Note: the PDK is modified. The flow below ran on IHP SG13G2 with a modified .lib file, in which the cells' delays, pin capacitances and power were randomly rescaled. The results are therefore not those of the original IHP SG13G2. The other PDK files (.lef, .gds, wire RC) are unchanged.

===== config.mk =====
export PLATFORM = ihp-sg13g2
export DESIGN_NAME = sram_port_arbiter
export DESIGN_NICKNAME = d
export VERILOG_FILES = /design/src/rtl/sram_arb_pkg.sv /design/src/rtl/sram_req_latch.sv /design/src/rtl/sram_port_arbiter.sv
export SDC_FILE = /design/constraint.sdc
export NUM_CORES = 1
export LEC_CHECK = 0
export BUFFER_PORTS_ARGS = -buffer_cell sg13g2_buf_1
export CAP_MARGIN = 5
export CORE_MARGIN = 24
export CORE_UTILIZATION = 25
export DETAILED_ROUTE_END_ITERATION = 6
export LIB_FILES = /design/modified/sg13g2_stdcell_typ_1p20V_25C.lib
export PLACE_DENSITY_LB_ADDON = 0.2
export SKIP_CTS_REPAIR_TIMING = 1
export SLEW_MARGIN = 20
export SYNTH_ARGS = -nofsm -noshare
export SYNTH_HDL_FRONTEND = slang
export SYNTH_HIERARCHICAL = 1
export SYNTH_SLANG_ARGS = --single-unit

===== constraint.sdc =====
create_clock -name clk_sys -period 2.85 [get_ports clk_sys]
set_input_delay 0 -clock clk_sys [delete_from_list [all_inputs] [get_ports clk_sys]]
set_output_delay 0 -clock clk_sys [all_outputs]
set_load 0.01 [all_outputs]

===== src/rtl/sram_arb_pkg.sv =====
// sram_arb_pkg: shared FSM state encodings and port indices for the SRAM arbiter
package sram_arb_pkg;
    typedef enum logic [1:0] {IDLE, SETUP, ACCESS, HOLD} state_e;
    localparam logic PORT_A = 1'b0;
    localparam logic PORT_B = 1'b1;
endpackage


===== src/rtl/sram_req_latch.sv =====
// sram_req_latch: per-port request capture, busy flag and read-data register
module sram_req_latch
    import sram_arb_pkg::*;
#(
    parameter int ADDR_W = 19,
    parameter int DATA_W = 8
) (
    input  logic              clk_sys,
    input  logic              reset,
    input  logic              req,
    input  logic              we,
    input  logic [ADDR_W-1:0] addr,
    input  logic [DATA_W-1:0] wdata,
    input  logic              done,
    input  logic              rd_load,
    input  logic [DATA_W-1:0] rd_in,
    output logic              busy,
    output logic              pend,
    output logic              cur_we,
    output logic [ADDR_W-1:0] cur_addr,
    output logic [DATA_W-1:0] cur_wdata,
    output logic [DATA_W-1:0] rdata
);
    logic              busy_q, busy_d, we_q, we_d, cap;
    logic [ADDR_W-1:0] addr_q, addr_d;
    logic [DATA_W-1:0] wdata_q, wdata_d, rdata_q, rdata_d;

    assign busy      = busy_q & ~done;
    assign cap       = req & ~busy;
    assign pend      = busy | req;
    assign cur_we    = cap ? we : we_q;
    assign cur_addr  = cap ? addr : addr_q;
    assign cur_wdata = cap ? wdata : wdata_q;
    assign rdata     = rdata_q;

    always_comb begin
        busy_d  = cap | busy;
        we_d    = cur_we;
        addr_d  = cur_addr;
        wdata_d = cur_wdata;
        rdata_d = rd_load ? rd_in : rdata_q;
    end

    always_ff @(posedge clk_sys) begin
        if (reset) begin
            busy_q  <= 1'b0;
            we_q    <= 1'b0;
            addr_q  <= '0;
            wdata_q <= '0;
            rdata_q <= '0;
        end else begin
            busy_q  <= busy_d;
            we_q    <= we_d;
            addr_q  <= addr_d;
            wdata_q <= wdata_d;
            rdata_q <= rdata_d;
        end
    end
endmodule


===== src/rtl/sram_port_arbiter.sv =====
// sram_port_arbiter: two-port arbiter sequencing setup/access/hold cycles on one external SRAM
module sram_port_arbiter
    import sram_arb_pkg::*;
#(
    parameter int ADDR_W        = 19,
    parameter int DATA_W        = 8,
    parameter int ACCESS_CYCLES = 2,
    parameter int PRIO_B        = 1
) (
    input  logic              clk_sys,
    input  logic              reset,
    input  logic              a_req,
    input  logic              a_we,
    input  logic [ADDR_W-1:0] a_addr,
    input  logic [DATA_W-1:0] a_wdata,
    output logic              a_busy,
    output logic              a_ack,
    output logic [DATA_W-1:0] a_rdata,
    input  logic              b_req,
    input  logic              b_we,
    input  logic [ADDR_W-1:0] b_addr,
    input  logic [DATA_W-1:0] b_wdata,
    output logic              b_busy,
    output logic              b_ack,
    output logic [DATA_W-1:0] b_rdata,
    output logic [ADDR_W-1:0] sram_a,
    output logic [DATA_W-1:0] sram_dq_o,
    output logic              sram_dq_oe,
    input  logic [DATA_W-1:0] sram_dq_i,
    output logic              sram_we_n
);
    localparam int CW = $clog2(ACCESS_CYCLES + 1);

    state_e            state_q, state_d;
    logic              gnt_q, gnt_d, last_q, last_d, gwe_q, gwe_d;
    logic [CW-1:0]     cnt_q, cnt_d;
    logic [ADDR_W-1:0] sram_a_q, sram_a_d;
    logic [DATA_W-1:0] dq_o_q, dq_o_d;
    logic              dq_oe_q, dq_oe_d, we_n_q, we_n_d;
    logic              a_pend, b_pend, a_cur_we, b_cur_we, pick_b, rd_sample;
    logic [ADDR_W-1:0] a_cur_addr, b_cur_addr, sel_addr;
    logic [DATA_W-1:0] a_cur_wdata, b_cur_wdata, sel_wdata;

    assign a_ack      = state_q == HOLD && gnt_q == PORT_A;
    assign b_ack      = state_q == HOLD && gnt_q == PORT_B;
    assign rd_sample  = state_q == ACCESS && cnt_q == '0 && !gwe_q;
    assign pick_b     = b_pend & (~a_pend | (PRIO_B != 0) | (last_q == PORT_A));
    assign sel_addr   = pick_b ? b_cur_addr : a_cur_addr;
    assign sel_wdata  = pick_b ? b_cur_wdata : a_cur_wdata;
    assign sram_a     = sram_a_q;
    assign sram_dq_o  = dq_o_q;
    assign sram_dq_oe = dq_oe_q;
    assign sram_we_n  = we_n_q;

    sram_req_latch #(.ADDR_W(ADDR_W), .DATA_W(DATA_W)) u_a (
        .clk_sys(clk_sys), .reset(reset), .req(a_req), .we(a_we), .addr(a_addr),
        .wdata(a_wdata), .done(a_ack), .rd_load(rd_sample && gnt_q == PORT_A),
        .rd_in(sram_dq_i), .busy(a_busy), .pend(a_pend), .cur_we(a_cur_we),
        .cur_addr(a_cur_addr), .cur_wdata(a_cur_wdata), .rdata(a_rdata)
    );

    sram_req_latch #(.ADDR_W(ADDR_W), .DATA_W(DATA_W)) u_b (
        .clk_sys(clk_sys), .reset(reset), .req(b_req), .we(b_we), .addr(b_addr),
        .wdata(b_wdata), .done(b_ack), .rd_load(rd_sample && gnt_q == PORT_B),
        .rd_in(sram_dq_i), .busy(b_busy), .pend(b_pend), .cur_we(b_cur_we),
        .cur_addr(b_cur_addr), .cur_wdata(b_cur_wdata), .rdata(b_rdata)
    );

    always_comb begin
        state_d  = state_q;
        gnt_d    = gnt_q;
        last_d   = last_q;
        gwe_d    = gwe_q;
        cnt_d    = cnt_q;
        sram_a_d = sram_a_q;
        dq_o_d   = dq_o_q;
        dq_oe_d  = dq_oe_q;
        we_n_d   = 1'b1;
        unique case (state_q)
            IDLE, HOLD: begin
                if (a_pend | b_pend) begin
                    state_d  = SETUP;
                    gnt_d    = pick_b;
                    last_d   = pick_b;
                    gwe_d    = pick_b ? b_cur_we : a_cur_we;
                    sram_a_d = sel_addr;
                    dq_o_d   = gwe_d ? sel_wdata : dq_o_q;
                    dq_oe_d  = gwe_d;
                end else begin
                    state_d = IDLE;
                    dq_oe_d = 1'b0;
                end
            end
            SETUP: begin
                state_d = ACCESS;
                cnt_d   = CW'(ACCESS_CYCLES - 1);
                we_n_d  = ~gwe_q;
            end
            ACCESS: begin
                state_d = cnt_q == '0 ? HOLD : ACCESS;
                cnt_d   = cnt_q == '0 ? cnt_q : cnt_q - 1'b1;
                we_n_d  = cnt_q == '0 ? 1'b1 : ~gwe_q;
            end
            default: state_d = IDLE;
        endcase
    end

    always_ff @(posedge clk_sys) begin
        if (reset) begin
            state_q  <= IDLE;
            gnt_q    <= PORT_A;
            last_q   <= PORT_A;
            gwe_q    <= 1'b0;
            cnt_q    <= '0;
            sram_a_q <= '0;
            dq_o_q   <= '0;
            dq_oe_q  <= 1'b0;
            we_n_q   <= 1'b1;
        end else begin
            state_q  <= state_d;
            gnt_q    <= gnt_d;
            last_q   <= last_d;
            gwe_q    <= gwe_d;
            cnt_q    <= cnt_d;
            sram_a_q <= sram_a_d;
            dq_o_q   <= dq_o_d;
            dq_oe_q  <= dq_oe_d;
            we_n_q   <= we_n_d;
        end
    end
endmodule


===== ihp-sg13g2_excerpts/config.mk =====
# Excerpt of ihp-sg13g2/config.mk
# The design's config.mk overrides what is set with ?=.
export DONT_USE_CELLS += \
sg13g2_lgcp_1 \
sg13g2_sighold \
sg13g2_slgcp_1 \
sg13g2_dfrbp_2
export MIN_ROUTING_LAYER    ?= Metal2
export MAX_ROUTING_LAYER    ?= Metal5

===== ihp-sg13g2_excerpts/tech.lef =====
# Excerpt of ihp-sg13g2/lef/sg13g2_tech.lef
LAYER Metal2
  TYPE ROUTING ;
  DIRECTION VERTICAL ;
  PITCH 0.48 ;
  WIDTH 0.20 ;
END Metal2
LAYER Metal3
  TYPE ROUTING ;
  DIRECTION HORIZONTAL ;
  PITCH 0.42 ;
  WIDTH 0.20 ;
END Metal3
LAYER Metal4
  TYPE ROUTING ;
  DIRECTION VERTICAL ;
  PITCH 0.48 ;
  WIDTH 0.20 ;
END Metal4
LAYER Metal5
  TYPE ROUTING ;
  DIRECTION HORIZONTAL ;
  PITCH 0.42 ;
  WIDTH 0.20 ;
END Metal5
# Excerpt of ihp-sg13g2/lef/sg13g2_stdcell.lef
SITE CoreSite
  CLASS CORE ;
  SIZE 0.48 BY 3.78 ;
END CoreSite

===== ihp-sg13g2_excerpts/setRC.tcl =====
# Excerpt of ihp-sg13g2/setRC.tcl
# kohm/um and pF/um, for estimates until the routed wires are extracted.
set_layer_rc -layer Metal2 -resistance 2.53519E-03 -capacitance 1.69121E-04
set_layer_rc -layer Metal3 -resistance 1.54329E-03 -capacitance 1.82832E-04
set_layer_rc -layer Metal4 -resistance 6.31424E-04 -capacitance 1.66454E-04
set_layer_rc -layer Metal5 -resistance 6.84051E-04 -capacitance 8.57431E-05
set_wire_rc -signal -resistance 2.07259E-03 -capacitance 1.73072E-04
set_wire_rc -clock -resistance 2.48603E-03 -capacitance 1.44812E-04

===== ihp-sg13g2_excerpts/modified/cells.lib =====
/* Modified .lib (not the original IHP SG13G2 values) */
/* An excerpt, not the whole library; the values are the modified ones that the flow read. It holds,
   for a selection of cell families, the type with the most total area after synthesis of the first
   run. It also covers part of the worst setup path after synthesis of the first run. Some of that
   path's arcs have their delay table, with only the index points near the path's slews and loads.
   Of an arc's conditions, only those that set its delay on the path are kept. The other tables are
   samples, cut to their first index points. Everything else is left out. */
/* /design/modified/sg13g2_stdcell_typ_1p20V_25C.lib (modified) */
library (sg13g2_stdcell_typ_1p20V_25C) {
  delay_model : table_lookup;
  capacitive_load_unit (1,pf);
  leakage_power_unit : "1pW";
  time_unit : "1ns";
  voltage_unit : "1V";
  nom_voltage : 1.2;
  power_lut_template (POWER_7x7ds1) {
    variable_1 : input_transition_time;
    variable_2 : total_output_net_capacitance;
  }
  lu_table_template (TIMING_DELAY_7x7ds1) {
    variable_1 : input_net_transition;
    variable_2 : total_output_net_capacitance;
  }
  power_lut_template (passive_POWER_7x1ds1) {
    variable_1 : input_transition_time;
  }
  cell (sg13g2_a21o_1) {
    area : 12.7008;
    pin (X) {
      direction : "output";
      function : "((A1*A2)+B1)";
      timing () {
        related_pin : "A1";
        timing_sense : positive_unate;
        timing_type : combinational;
        when : "!B1";
        cell_fall (TIMING_DELAY_7x7ds1) {
          index_1 ("0.0966, 0.174");
          index_2 ("0.001, 0.0234");
          values ( \
            "0.164584, 0.251411", \
            "0.191704, 0.280909" \
          );
        }
      }
    }
    pin (A1) {
      direction : "input";
      capacitance : 0.0033698;
      rise_capacitance : 0.00336038;
      fall_capacitance : 0.00337924;
    }
    pin (A2) {
      direction : "input";
      capacitance : 0.0034811;
      rise_capacitance : 0.00353572;
      fall_capacitance : 0.00342647;
    }
    pin (B1) {
      direction : "input";
      capacitance : 0.00326322;
      rise_capacitance : 0.00334299;
      fall_capacitance : 0.00318346;
    }
  }
  cell (sg13g2_a21oi_1) {
    area : 9.072;
    cell_leakage_power : 132.793;
    pin (Y) {
      direction : "output";
      function : "!((A1*A2)+B1)";
    }
    pin (A1) {
      direction : "input";
      capacitance : 0.00373726;
      rise_capacitance : 0.00370254;
      fall_capacitance : 0.00377198;
    }
    pin (A2) {
      direction : "input";
      capacitance : 0.00378137;
      rise_capacitance : 0.00383882;
      fall_capacitance : 0.00372392;
    }
    pin (B1) {
      direction : "input";
      capacitance : 0.00356908;
      rise_capacitance : 0.00365651;
      fall_capacitance : 0.00348166;
    }
  }
  cell (sg13g2_and2_2) {
    area : 10.8864;
    cell_leakage_power : 372.266;
    pin (X) {
      direction : "output";
      function : "(A*B)";
      timing () {
        related_pin : "B";
        timing_sense : positive_unate;
        timing_type : combinational;
        cell_rise (TIMING_DELAY_7x7ds1) {
          index_1 ("0.0186, 0.0966");
          index_2 ("0.001, 0.0468");
          values ( \
            "0.174491, 0.33172", \
            "0.242372, 0.401027" \
          );
        }
      }
    }
    pin (A) {
      direction : "input";
      capacitance : 0.00225939;
      rise_capacitance : 0.00226295;
      fall_capacitance : 0.00225582;
    }
    pin (B) {
      direction : "input";
      capacitance : 0.00227237;
      rise_capacitance : 0.00232415;
      fall_capacitance : 0.00222058;
    }
  }
  cell (sg13g2_buf_16) {
    area : 45.36;
    cell_leakage_power : 2355.16;
    pin (X) {
      direction : "output";
      function : "A";
      timing () {
        related_pin : "A";
        timing_sense : positive_unate;
        timing_type : combinational;
        cell_rise (TIMING_DELAY_7x7ds1) {
          index_1 ("0.0966, 0.174");
          index_2 ("0.001, 0.3744");
          values ( \
            "0.150712, 0.271729", \
            "0.190022, 0.314285" \
          );
        }
      }
    }
    pin (A) {
      direction : "input";
      capacitance : 0.0182434;
      rise_capacitance : 0.0185493;
      fall_capacitance : 0.0179375;
    }
  }
  cell (sg13g2_dfrbpq_1) {
    area : 48.9888;
    cell_leakage_power : 699.407;
    pin (Q) {
      direction : "output";
      function : "IQ";
      timing () {
        related_pin : "CLK";
        timing_sense : non_unate;
        timing_type : rising_edge;
        cell_rise (TIMING_DELAY_7x7ds1) {
          index_1 ("0.0186, 0.0966");
          index_2 ("0.001, 0.0234");
          values ( \
            "0.24541, 0.347843", \
            "0.304396, 0.407732" \
          );
        }
      }
    }
    pin (CLK) {
      direction : "input";
      capacitance : 0.0026312;
      rise_capacitance : 0.00282088;
      fall_capacitance : 0.00240989;
      internal_power () {
        rise_power (passive_POWER_7x1ds1) {
          index_1 ("0.0186, 0.0966, 0.174");
          values ( \
            "0.012041, 0.0116199, 0.0116487" \
          );
        }
      }
    }
    pin (D) {
      direction : "input";
      capacitance : 0.00134864;
      rise_capacitance : 0.00133905;
      fall_capacitance : 0.00135823;
    }
    pin (RESET_B) {
      direction : "input";
      capacitance : 0.00483233;
      rise_capacitance : 0.00484176;
      fall_capacitance : 0.00482446;
    }
    ff (IQ,IQN) {
      clear : "RESET_B'";
      clocked_on : "CLK";
      next_state : "D";
    }
  }
  cell (sg13g2_inv_1) {
    area : 5.4432;
    cell_leakage_power : 78.754;
    pin (Y) {
      direction : "output";
      function : "!(A)";
      timing () {
        related_pin : "A";
        timing_sense : negative_unate;
        timing_type : combinational;
        cell_rise (TIMING_DELAY_7x7ds1) {
          index_1 ("0.0186, 0.0966");
          index_2 ("0.001, 0.0234, 0.039");
          values ( \
            "0.0390729, 0.161304, 0.24346", \
            "0.0756835, 0.24202, 0.32745" \
          );
        }
      }
    }
    pin (A) {
      direction : "input";
      capacitance : 0.00266673;
      rise_capacitance : 0.00271486;
      fall_capacitance : 0.00261861;
    }
  }
  cell (sg13g2_mux2_1) {
    area : 18.144;
    cell_leakage_power : 396.606;
    pin (X) {
      direction : "output";
      function : "(!S*A0)+(S*A1)";
      timing () {
        related_pin : "S";
        timing_sense : positive_unate;
        timing_type : combinational;
        when : "(!A0 * A1)";
        cell_rise (TIMING_DELAY_7x7ds1) {
          index_1 ("0.0186, 0.0966");
          index_2 ("0.001, 0.0234");
          values ( \
            "0.118883, 0.220723", \
            "0.166719, 0.269427" \
          );
        }
      }
      internal_power () {
        related_pin : "S";
        rise_power (POWER_7x7ds1) {
          index_1 ("0.0186, 0.0966, 0.174");
          index_2 ("0.001, 0.0234");
          values ( \
            "0.00853216, 0.00888993", \
            "0.0084463, 0.00878593", \
            "0.00841698, 0.00869005" \
          );
        }
      }
    }
    pin (A0) {
      direction : "input";
      capacitance : 0.00233566;
      rise_capacitance : 0.00237133;
      fall_capacitance : 0.00229999;
    }
    pin (A1) {
      direction : "input";
      capacitance : 0.00242307;
      rise_capacitance : 0.0024586;
      fall_capacitance : 0.00238755;
    }
    pin (S) {
      direction : "input";
      capacitance : 0.00424226;
      rise_capacitance : 0.00428114;
      fall_capacitance : 0.00420339;
    }
  }
  cell (sg13g2_nand2_1) {
    area : 7.2576;
    pin (Y) {
      direction : "output";
      function : "!(A*B)";
      timing () {
        related_pin : "A";
        timing_sense : negative_unate;
        timing_type : combinational;
        cell_fall (TIMING_DELAY_7x7ds1) {
          index_1 ("0.0966, 0.174, 0.3294");
          index_2 ("0.001, 0.0234, 0.039");
          values ( \
            "0.0756916, 0.236807, 0.329153", \
            "0.094055, 0.287713, 0.386372", \
            "0.119168, 0.367732, 0.483472" \
          );
        }
      }
    }
    pin (A) {
      direction : "input";
      capacitance : 0.00242418;
      rise_capacitance : 0.00245922;
      fall_capacitance : 0.00238914;
    }
    pin (B) {
      direction : "input";
      capacitance : 0.00250162;
      rise_capacitance : 0.00260067;
      fall_capacitance : 0.00240257;
    }
  }
  cell (sg13g2_nand2b_1) {
    area : 9.072;
    cell_leakage_power : 128.618;
    pin (Y) {
      direction : "output";
      function : "!(!A_N*B)";
    }
    pin (A_N) {
      direction : "input";
      capacitance : 0.00188343;
      rise_capacitance : 0.00190856;
      fall_capacitance : 0.0018583;
    }
    pin (B) {
      direction : "input";
      capacitance : 0.00254131;
      rise_capacitance : 0.00264072;
      fall_capacitance : 0.00244191;
    }
  }
  cell (sg13g2_nor2_1) {
    area : 7.2576;
    pin (Y) {
      direction : "output";
      function : "!(A+B)";
      timing () {
        related_pin : "B";
        timing_sense : negative_unate;
        timing_type : combinational;
        cell_rise (TIMING_DELAY_7x7ds1) {
          index_1 ("0.0186, 0.0966, 0.174");
          index_2 ("0.001, 0.0234");
          values ( \
            "0.0545833, 0.258541", \
            "0.0898102, 0.31291", \
            "0.108838, 0.364131" \
          );
        }
      }
    }
    pin (A) {
      direction : "input";
      capacitance : 0.00346638;
      rise_capacitance : 0.00343389;
      fall_capacitance : 0.00349887;
    }
    pin (B) {
      direction : "input";
      capacitance : 0.00332773;
      rise_capacitance : 0.00341176;
      fall_capacitance : 0.00324369;
    }
  }
  cell (sg13g2_nor2b_1) {
    area : 9.072;
    cell_leakage_power : 157.612;
    pin (Y) {
      direction : "output";
      function : "!(A+!B_N)";
      internal_power () {
        related_pin : "B_N";
        rise_power (POWER_7x7ds1) {
          index_1 ("0.0186, 0.0966, 0.174");
          index_2 ("0.001, 0.0234, 0.039");
          values ( \
            "0.00432218, 0.00448787, 0.00447604", \
            "0.00422349, 0.00443557, 0.00452837", \
            "0.00419045, 0.00438524, 0.00439201" \
          );
        }
      }
    }
    pin (A) {
      direction : "input";
      capacitance : 0.00333277;
      rise_capacitance : 0.00341701;
      fall_capacitance : 0.00324852;
    }
    pin (B_N) {
      direction : "input";
      capacitance : 0.00258316;
      rise_capacitance : 0.00261759;
      fall_capacitance : 0.00254874;
    }
  }
  cell (sg13g2_o21ai_1) {
    area : 9.072;
    cell_leakage_power : 206.423;
    pin (Y) {
      direction : "output";
      function : "!((A1+A2)*B1)";
      timing () {
        related_pin : "A1";
        timing_sense : negative_unate;
        timing_type : combinational;
        cell_rise (TIMING_DELAY_7x7ds1) {
          index_1 ("0.0186, 0.0966");
          index_2 ("0.001, 0.0234");
          values ( \
            "0.0989254, 0.330968", \
            "0.141115, 0.378927" \
          );
        }
      }
    }
    pin (A1) {
      direction : "input";
      capacitance : 0.00330412;
      rise_capacitance : 0.0033949;
      fall_capacitance : 0.00321334;
    }
    pin (A2) {
      direction : "input";
      capacitance : 0.00327379;
      rise_capacitance : 0.00345699;
      fall_capacitance : 0.00309059;
    }
    pin (B1) {
      direction : "input";
      capacitance : 0.00314544;
      rise_capacitance : 0.00323363;
      fall_capacitance : 0.00305725;
    }
  }
  cell (sg13g2_or2_1) {
    area : 9.072;
    cell_leakage_power : 121.789;
    pin (X) {
      direction : "output";
      function : "(A+B)";
      timing () {
        related_pin : "A";
        timing_sense : positive_unate;
        timing_type : combinational;
        cell_rise (TIMING_DELAY_7x7ds1) {
          index_1 ("0.0186, 0.0966");
          index_2 ("0.001, 0.0234");
          values ( \
            "0.0907504, 0.196969", \
            "0.150584, 0.257645" \
          );
        }
      }
    }
    pin (A) {
      direction : "input";
      capacitance : 0.00234531;
      rise_capacitance : 0.00233634;
      fall_capacitance : 0.00235428;
    }
    pin (B) {
      direction : "input";
      capacitance : 0.00218226;
      rise_capacitance : 0.00223151;
      fall_capacitance : 0.00213301;
    }
  }
  cell (sg13g2_tiehi) {
    area : 7.2576;
    cell_leakage_power : 128.326;
    pin (L_HI) {
      direction : "output";
      function : "1";
    }
  }
  cell (sg13g2_xnor2_1) {
    area : 14.5152;
    cell_leakage_power : 336.947;
    pin (Y) {
      direction : "output";
      function : "!(A^B)";
      timing () {
        related_pin : "A";
        timing_sense : non_unate;
        timing_type : combinational;
        cell_rise (TIMING_DELAY_7x7ds1) {
          index_1 ("0.0186, 0.0966, 0.174");
          index_2 ("0.001, 0.0234, 0.039");
          values ( \
            "0.0941053, 0.322498, 0.47808", \
            "0.141752, 0.378149, 0.534361", \
            "0.171352, 0.426215, 0.583776" \
          );
        }
      }
    }
    pin (A) {
      direction : "input";
      capacitance : 0.00511583;
      rise_capacitance : 0.00514603;
      fall_capacitance : 0.00508563;
    }
    pin (B) {
      direction : "input";
      capacitance : 0.00463036;
      rise_capacitance : 0.00464975;
      fall_capacitance : 0.00461098;
    }
  }
}

# results with the modified .lib
# == Cells and area after synthesis of the first run, for the excerpt's cell types ==
# synth_cell_usage
cell,n,area_um2
dfrbpq_1,109,5339.8
mux2_1,139,2522.0
nor2b_1,116,1052.4
a21oi_1,42,381.0
buf_16,8,362.9
nand2b_1,19,172.4
nand2_1,22,159.7
nor2_1,12,87.1
inv_1,13,70.8
o21ai_1,3,27.2
and2_2,2,21.8
tiehi,3,21.8
xnor2_1,1,14.5
a21o_1,1,12.7
or2_1,1,9.1
types not in the excerpt (10),93,965.3
all cells,584,11220.2

# == Worst setup path after synthesis of the first run, arc by arc ==
# OpenSTA, ideal clock, no wires.
# synth_launch
path_kind,reg2reg
launch_clk_at_ns,0.0000
# synth_path_arcs
cell,pins,edges,input_slew_ns,fanout,output_load_pF,cell_delay_ns
dfrbpq_1,CLK -> Q,rise -> rise,0.0000,5,0.0190,0.3133
nand2_1,A -> Y,rise -> fall,0.1351,2,0.0065,0.1283
nor2_1,B -> Y,fall -> rise,0.0979,2,0.0119,0.1987
nand2b_2,A_N -> Y,rise -> rise,0.1919,3,0.0077,0.2126
and2_2,B -> X,rise -> rise,0.0573,2,0.0122,0.2467
buf_8,A -> X,rise -> rise,0.0886,10,0.0999,0.2078
buf_16,A -> X,rise -> rise,0.1032,10,0.0428,0.1677
mux2_1,S -> X,rise -> rise,0.0457,1,0.0026,0.1427
nand3b_1,B -> Y,rise -> fall,0.0434,2,0.0058,0.1340
a21o_1,A1 -> X,fall -> fall,0.1123,1,0.0090,0.2013
buf_8,A -> X,fall -> fall,0.0712,10,0.0368,0.1624
a221oi_1,A2 -> Y,fall -> rise,0.0498,1,0.0013,0.1806
# synth_path_end
arrival_time_ns,2.2960
required_ns,2.6027
setup_slack_ns,0.3068

# results with the modified .lib
==> results of run 1 <==
worst max-delay path: stages, from the launching register on:
cell	delay, ns
dfrbpq_2	0.34
nand2_1	0.16
nor2_2	0.14
nand2b_2	0.19
and2_2	0.27
buf_8	0.19
buf_8	0.14
buf_4	0.19
buf_1	0.15
mux2_1	0.23
mux2_2	0.23
nor3_2	0.13
nor3_1	0.09
registers in the layout (all words and copies together) (netlist names):
| signal | flops |
|---|---|
| gnt_q | 1 |
| sram_dq_oe | 1 |
| u_b/wdata_q | 8 |
| sram_a | 19 |
| u_a/rdata | 8 |
| u_b/busy_q | 1 |
| u_a/busy_q | 1 |
| sram_we_n | 1 |
| gwe_q | 1 |
| u_a/addr_q | 19 |
| u_a/we_q | 1 |
| u_b/addr_q | 19 |
| sram_dq_o | 8 |
| u_a/wdata_q | 8 |
| state_q | 2 |
| cnt_q | 2 |
| u_b/rdata | 8 |
| u_b/we_q | 1 |
report_power, final:
group	switching, mW	internal (mW)
sequential	0.0903	2.63
combinational	0.623	0.494
clock	0.458	0.655
placed cells by master (no fill, tap or decap), types with 2 or more instances in the layout:
master,Yosys,final
nand2b_1,19,19
nor2_1,12,11
buf_2,9,12
dfrbpq_1,109,107
o21ai_1,3,3
nor2b_1,116,116
dfrbpq_2,0,2
inv_1,13,12
nand2_1,22,21
and2_2,2,2
dlygate4sd3_1,0,65
buf_1,22,188
nand2b_2,2,2
buf_8,6,9
nor2_2,1,2
nand3b_1,3,3
a21oi_1,42,42
mux2_1,139,138
buf_4,0,4
tiehi,3,109
buf_16,8,16
a221oi_1,8,8
nor3_1,40,38
nor3_2,0,2
logic make-up (layout without fill, tap and decap cells):
logic type | count (synthesis) | in the layout | synth area share, %
AND/OR/NAND/NOR | 219 | 219 | 17.42
multiplexers | 139 | 139 | 22.48
flip-flops | 109 | 109 | 47.59
buffers and inverters | 58 | 307 | 7.277
AO/OA/AOI/OAI | 54 | 54 | 4.787
other | 3 | 109 | 0.1940
XOR/XNOR | 2 | 2 | 0.2587
how the worst max path moves through the flow:
| stage | slack, ns | start | end |
|---|---|---|---|
| 5_1_grt | -0.003 | state_q[0] | sram_a[4] |
| 3_5_place_dp | -0.13 | state_q[0] | sram_a[4] |
| 2_1_floorplan | 0.31 | state_q[1] | sram_dq_o[0] |
| 3_3_place_gp | 0.18 | state_q[0] | sram_dq_o[0] |
| 6_report | 0.19 | state_q[0] | sram_a[4] |
| 4_1_cts | -0.16 | state_q[0] | sram_a[4] |
cell type report:
cell class                      count  area (um2)
Clock buffer                       20       776.6
Fill cell                        2904       29200
Inverter                           13       72.58
Multi-Input combinational cell    414        5066
Sequential cell                   109        5343
Tie cell                          109       791.1
Timing Repair Buffer              274        2754
Yosys cell counts (all sizes together):
cell	count
a21o	1
a21oi	42
a221oi	8
and2	2
buf	45
dfrbpq	109
inv	13
mux2	139
nand2	22
nand2b	21
nand3b	3
nor2	13
nor2b	116
nor3	40
nor4	1
o21ai	3
or2	1
tiehi	3
xnor2	1
xor2	1
per-stage QoR:
stage               power [mW]  utilization, %  setup WS [ns]  std cells
floorplan                3.524               -         0.3068        690
global placement         3.866           29.31         0.1799        851
detailed placement       3.860           29.33        -0.1321        852
CTS                      4.976           31.09        -0.1606        872
global route             5.226           33.64      -0.003224        939
finish                   4.955           33.64         0.1931        939
routing by layer:
layer / share of wire [%] / wire length (um) / vias up
Metal5: 0.028 / 7 / -
Metal4: 0.27 / 68 / 2
Metal3: 50 / 12360 / 17
Metal2: 50 / 12470 / 2134
Metal1: - / - / 2672
==> run metrics, run 1 <==
sequential share of the synthesized area 47.59%; routability cong. 0.5271; Worst R2R Path Depth 12; CP Class register to register; n_diodes 0; Avg Synthesized Cell Area 19.21 um2; clock slew at the register clock pins of the worst setup and hold paths 0.06 ns; Max FO, Critical Path 8; DR pass1 iterations 4; gr usage total 4.870%; TNS Setup 0 ns; core area 44,010 um2; initial core utilization 25.50%; vias per cell 5.138; max-capacitance violation count 0; P&R area growth vs syn 31.94%; Die Y 259.9 um; share of layout cells above drive strength 1 5.751%; fmax 376.4 MHz; clock buffer depth 2; # DRC 0; Ports 117; routed vias 4,825; WL/cell 26.53 um; failing checks fanout limit; deepest level of the CTS H-tree 4; number of setup violations in the final report 0; post-synth top area cell dfrbpq_1; antenna violations before repair 0; WHS 0.2462 ns; final clock skew 0.006065 ns; Pwr Density 334.7 nW/um2; fin area 14,800 um2; GRT Metal4 Usage 0%; Mapped Area 11,220 um2; Tmin final 2.657 ns; Routed Wire Length 24.91 mm; Well Taps 0; grt Metal2 use 10.81%; worst-margin pin slew 0.5645 ns; Rows 55; Worst Setup End Kind register; YS warnings 5; Clock Sinks 109; vias in the first global route 5,150; Final Hold Fails 0; detailed router's first-iteration violation count 159; HPWL Detailed 20.12 mm; port bufs 116; Cells after Synth 584; hold path start reset; grt Metal3 use 8.827%; total CTS buffers 17; r2r setup slk 0.19 ns; Netlist cell types 25; synth top area cells dfrbpq_1 (48%), mux2_1 (22%), nor2b_1 (9.4%); slew margin rel. 77.49%; Die Wd 259.9 um; WP data required 3.18 ns; Die ar. 67,520 um2; status finished, violations left; crit start category register; Pleak 4071 nW; Hold Crit Depth 3; worst reg2reg path endpoint sram_a[4]; Slew Limit Fails 0; post-synth top area share 47.59%; Seq cells post-synth 109; nets@finish 1,006; Max rail drop VDD 0.004206 V; GRT busiest layer Metal2; hold crit path type input port to register; max-fanout violation count 1; fin crit share 93.22%; root buffer cell buf_8; latest clock arrival within the worst-skew pair 0.54 ns; total gr overflow 0; Worst R2R Start state_q[0]; largest net degree at the start of global routing 17; Worst Hold End gwe_q; Placed Area 12,910 um2; first-pass GRT wire length 36.31 mm; post-route ant nets 0; TritonCTS clock tree done; crit path DAT 2.99 ns
Note: power is estimated with default switching activity, not from simulation.
==> run 2, diff against run 1 <==
--- a/config.mk
+++ b/config.mk
@@ -16,5 +16,4 @@
 export SLEW_MARGIN = 20
 export SYNTH_ARGS = -nofsm -noshare
 export SYNTH_HDL_FRONTEND = slang
-export SYNTH_HIERARCHICAL = 1
 export SYNTH_SLANG_ARGS = --single-unit
# results with the modified .lib
==> run metrics, run 2 <==
Die Wd 243.3 um; unrepaired setup endpoints after global routing false; post-route ant nets 0; worst-margin pin slew 0.6411 ns; synth top area cells dfrbpq_1 (56%), mux2_1 (11%), a21oi_1 (5.2%); root buffer cell buf_8; Worst R2R Path Depth 6; clock buffer depth 2; WHS -0.08063 ns; fmax 391.4 MHz; WL/cell 26.64 um; Well Taps 0; TritonCTS clock tree done; number of setup violations in the final report 0; vias in the first global route 4,300; count leader, synth dfrbpq_1; clock slew at the register clock pins of the worst setup and hold paths 0.06 ns; crit start category register; Buf/Inv on CP 1; first-pass GRT wire length 30.97 mm; routed vias 4,061; Rows 51; detailed router's first-iteration violation count 144; fin crit share 89.66%; overall power 3.958 mW; routability cong. 0.5180; P&R area growth vs syn 34.93%; Worst Hold End u_b.wdata_q[4]; latest clock arrival within the worst-skew pair 0.54 ns; ys flop type dfrbpq_1; largest net degree at the start of global routing 17; post-synth top area cell dfrbpq_1; Tmin final 2.555 ns; DR pass1 iterations 4; Ports 117; Die Y 243.3 um; max-capacitance violation count 0; # fillers 2,421; initial core utilization 25.37%; port bufs 116; Netlist cell types 31; total CTS buffers 17; Clock Sinks 109; Hold Crit Depth 2; status finished, violations left; # DRC 0; WP data required 3.20 ns; gr usage total 4.867%; CP Class register to register; Pleak 3452 nW; Multi-input gate area 3547 um2; Max rail drop VDD 0.003524 V; total gr overflow 0; Avg Synthesized Cell Area 19.45 um2; share of layout cells above drive strength 1 5.043%; final clock skew 0.003530 ns; TNS Setup 0 ns; Final Hold Fails 2; HPWL Detailed 17.08 mm; Worst R2R Start state_q[1]; Mapped Area 9533 um2; n_diodes 0; most frequent cells in the layout buf_1 (162), dfrbpq_1 (109), tiehi (109), nand2_1 (65), dlygate4sd3_1 (64); nets@finish 880; crit-path cells and4_2 > or2_2 > mux2_2 > a22oi_1 > buf_4 > mux2_1; hold crit path type input port to register; Worst Setup End Kind register; CP max stage delay 0.49 ns; post-synth top area share 56.01%; Reg area 5340 um2; Die ar. 59,180 um2; commonest non-fill, non-tap cell in the layout buf_1; slew margin rel. 74.43%; r2r setup slk 0.29 ns; antenna violations before repair 0; failing checks hold timing, fanout limit; Routed Wire Length 21.66 mm; CP max stage cell and4_2; hold path start reset; core area 37,570 um2; YS warnings 1; crit path DAT 2.91 ns; Max FO, Critical Path 8; Pwr Density 307.7 nW/um2; sequential share of the synthesized area 56.01%; Cells after Synth 490; Seq cells post-synth 109; Crit path max-delay family simple AND/OR/NAND/NOR gates; deepest level of the CTS H-tree 4; vias per cell 4.995; worst reg2reg path endpoint sram_dq_o[0]; max-fanout violation count 1; Slew Limit Fails 0; top cells by count, synth dfrbpq_1 (109), nand2_1 (65), mux2_1 (59)
[run 2: worst reg2reg max path: stages, from the launching register on]
cell and delay [ns]:
dfrbpq_1 0.35, and4_2 0.49, or2_2 0.30, mux2_2 0.33, a22oi_1 0.25, buf_4 0.37
mux2_1 0.28
[run 2: worst max path at each step]
stage	startpoint	endpoint	cells past startpoint
detailed placement	state_q[1]	sram_dq_o[5]	6
finish	state_q[1]	sram_dq_o[0]	6
global route	state_q[1]	sram_dq_o[0]	6
global placement	state_q[1]	sram_dq_o[0]	6
CTS	state_q[1]	sram_dq_o[3]	6
floorplan	gnt_q	sram_dq_o[7]	8
[run 2: logic make-up after synthesis]
| group | Yosys count | synth area share, % |
|---|---|---|
| buffers and inverters | 61 | 6.700 |
| and+or+nand+nor | 162 | 14.29 |
| AOI/OAI and AO/OA | 90 | 10.01 |
| DFF | 109 | 56.01 |
| muxes | 67 | 12.90 |
| other | 1 | 0.07613 |
[run 2: through the flow]
stage,utilization (%),hold slack (ns),worst slack [ns],instances,cell area (um2)
CTS,31.45,-0.2936,0.2198,749,11820
finish,34.24,-0.08063,0.2948,813,12860
global placement,29.39,0.2990,0.2411,729,11040
detailed placement,29.39,0.3017,0.2476,729,11040
global route,34.24,0.002969,0.01484,813,12860
floorplan,-,0.1685,0.5499,598,10320
[run 2: metal layers]
| layer | vias up | wire length (um) | global-route usage [%] |
|---|---|---|---|
| Metal2 | 1770 | 10520 | 10.27 |
| Metal1 | 2263 | - | - |
| Metal5 | - | 0 | 0 |
| Metal4 | 0 | 176 | 0 |
| Metal3 | 28 | 10970 | 9.252 |
[run 2: final cells by class]
cell class / count / area share (%)
clock buffer: 20 / 6.038
inverter: 25 / 1.058
multi-input combinational: 319 / 27.58
sequential: 109 / 41.51
tie: 109 / 6.150
timing repair buffer: 231 / 17.66
[run 2: where the power goes]
| part | total, mW | internal, mW | switching [mW] |
|---|---|---|---|
| combinational | 0.427 | 0.194 | 0.233 |
| clock | 1.11 | 0.655 | 0.453 |
| sequential | 2.42 | 2.39 | 0.0323 |
| total | 3.96 | 3.24 | 0.719 |
==> run 3, diff against run 2 <==
--- a/config.mk
+++ b/config.mk
@@ -8,11 +8,12 @@
 export BUFFER_PORTS_ARGS = -buffer_cell sg13g2_buf_1
 export CAP_MARGIN = 5
 export CORE_MARGIN = 24
-export CORE_UTILIZATION = 25
+export CORE_UTILIZATION = 55
 export DETAILED_ROUTE_END_ITERATION = 6
 export LIB_FILES = /design/modified/sg13g2_stdcell_typ_1p20V_25C.lib
 export PLACE_DENSITY_LB_ADDON = 0.2
 export SKIP_CTS_REPAIR_TIMING = 1
+export SKIP_LAST_GASP = 1
 export SLEW_MARGIN = 20
 export SYNTH_ARGS = -nofsm -noshare
 export SYNTH_HDL_FRONTEND = slang
# results with the modified .lib
==> run metrics, run 3 (same netlist as run 2, synthesis figures left out) <==
total gr overflow 0; Crit path depth 7; status finished, violations left; vias per cell 5.147; Slew Limit Fails 0; Pwr Density 282.4 nW/um2; routability cong. 0.5140; vias in the first global route 4,168; deepest level of the CTS H-tree 4; most frequent cells in the layout buf_1 (155), dfrbpq_1 (109), tiehi (109), nand2_1 (65), dlygate4sd3_1 (65); Final Hold Fails 0; crit start category register; Worst R2R Path Depth 7; final clock skew 0.005848 ns; Ports 117; Die Y 179.7 um; clock buffer depth 2; Well Taps 0; failing checks fanout limit; slew margin rel. 74.09%; crit-path cells and4_2 > or2_2 > buf_1 > buf_2 > mux2_2 > mux2_1 > a21o_1; Worst Setup End Kind register; fmax 386.0 MHz; root buffer cell buf_4; number of setup violations in the final report 0; WP data required 3.27 ns; Die Wd 179.7 um; latest clock arrival within the worst-skew pair 0.59 ns; Buf/Inv on CP 2; Tmin final 2.591 ns; Max FO, Critical Path 8; total CTS buffers 17; CP max stage cell and4_2; nets@finish 872; Worst R2R Start state_q[1]; first-pass GRT wire length 28.03 mm; initial core utilization 56.40%; TritonCTS clock tree done; Routed Wire Length 19.28 mm; Inst Count DP 720; # DRC 0; critical path capture point sram_a[5]; P&R area growth vs syn 30.61%; max-capacitance violation count 0; antenna violations before repair 0; share of layout cells above drive strength 1 4.969%; Rows 34; post-route ant nets 0; CP Class register to register; Clock Sinks 109; n_diodes 0; Crit path max-delay family simple AND/OR/NAND/NOR gates; largest net degree at the start of global routing 17; gr usage total 7.845%; crit path launch state_q[1]; fin cells 805; WL/cell 23.95 um; core area 16,900 um2; Max rail drop VDD 0.004163 V; HPWL Detailed 14.75 mm; TNS Setup 0 ns; detailed router's first-iteration violation count 183; Hold Crit Depth 3; hold crit path type input port to register; fin crit share 90.91%; crit path DAT 3.01 ns; r2r setup slk 0.26 ns; worst-margin pin slew 0.6497 ns; port bufs 116; unrepaired setup endpoints after global routing false; commonest non-fill, non-tap cell in the layout buf_1; CP max stage delay 0.48 ns; Pleak 685.3 nW; Die ar. 32,270 um2; DR pass1 iterations 4; routed vias 4,143; max-fanout violation count 1; worst reg2reg path endpoint sram_a[5]; clock slew at the register clock pins of the worst setup and hold paths 0.07 ns
[run 3: how the worst min path moves through the flow]
stage	start	endpoint	slack, ns
3_5_place_dp	sram_dq_i[5]	u_b.rdata[5]	0.31
6_report	reset	sram_a[18]	0.05
3_3_place_gp	sram_dq_i[0]	u_a.rdata[0]	0.30
5_1_grt	reset	sram_a[18]	0.03
4_1_cts	sram_dq_i[5]	u_b.rdata[5]	-0.35
2_1_floorplan	sram_dq_i[0]	u_a.rdata[0]	0.17
[run 3: metrics by stage]
step	total power, mW	hold slack [ns]	worst slack (ns)	instance area, um2	util, %
after global placement	2.821	0.2950	0.3152	10970	64.88
after detailed placement	2.834	0.3053	0.2225	10970	64.88
after global routing	3.649	0.03385	0.05732	12450	73.66
final	3.515	0.04741	0.2592	12450	73.66
after CTS	3.501	-0.3468	0.1831	11390	67.36
after floorplan	2.737	0.1685	0.5499	10320	-
[run 3: where the power goes]
group	total [mW]	internal, mW	switching [mW]
Sequential	2.41	2.38	0.0326
Clock	0.683	0.337	0.345
Combinational	0.419	0.192	0.227
Total	3.52	2.91	0.604
[run 3: routing by layer]
metal | GRT usage [%] | wire, um | vias up
Metal5 | 0 | 0 | -
Metal4 | 0.1277 | 680 | 0
Metal3 | 11.62 | 7808 | 84
Metal2 | 20.69 | 10790 | 1805
Metal1 | - | - | 2254
[run 3: final cells by class]
class	instances	area, um2
repair buffers	223	2214
flip-flops and latches	109	5340
inverters	25	136.1
tie cells	109	791.1
clock buffers	20	419.1
fillers	723	4453
multi-input cells	319	3551
[run 3: worst min-delay path, cell delays in order]
cell and delay [ns]:
buf_1 0.30, nor3_1 0.17, a21o_1 0.12
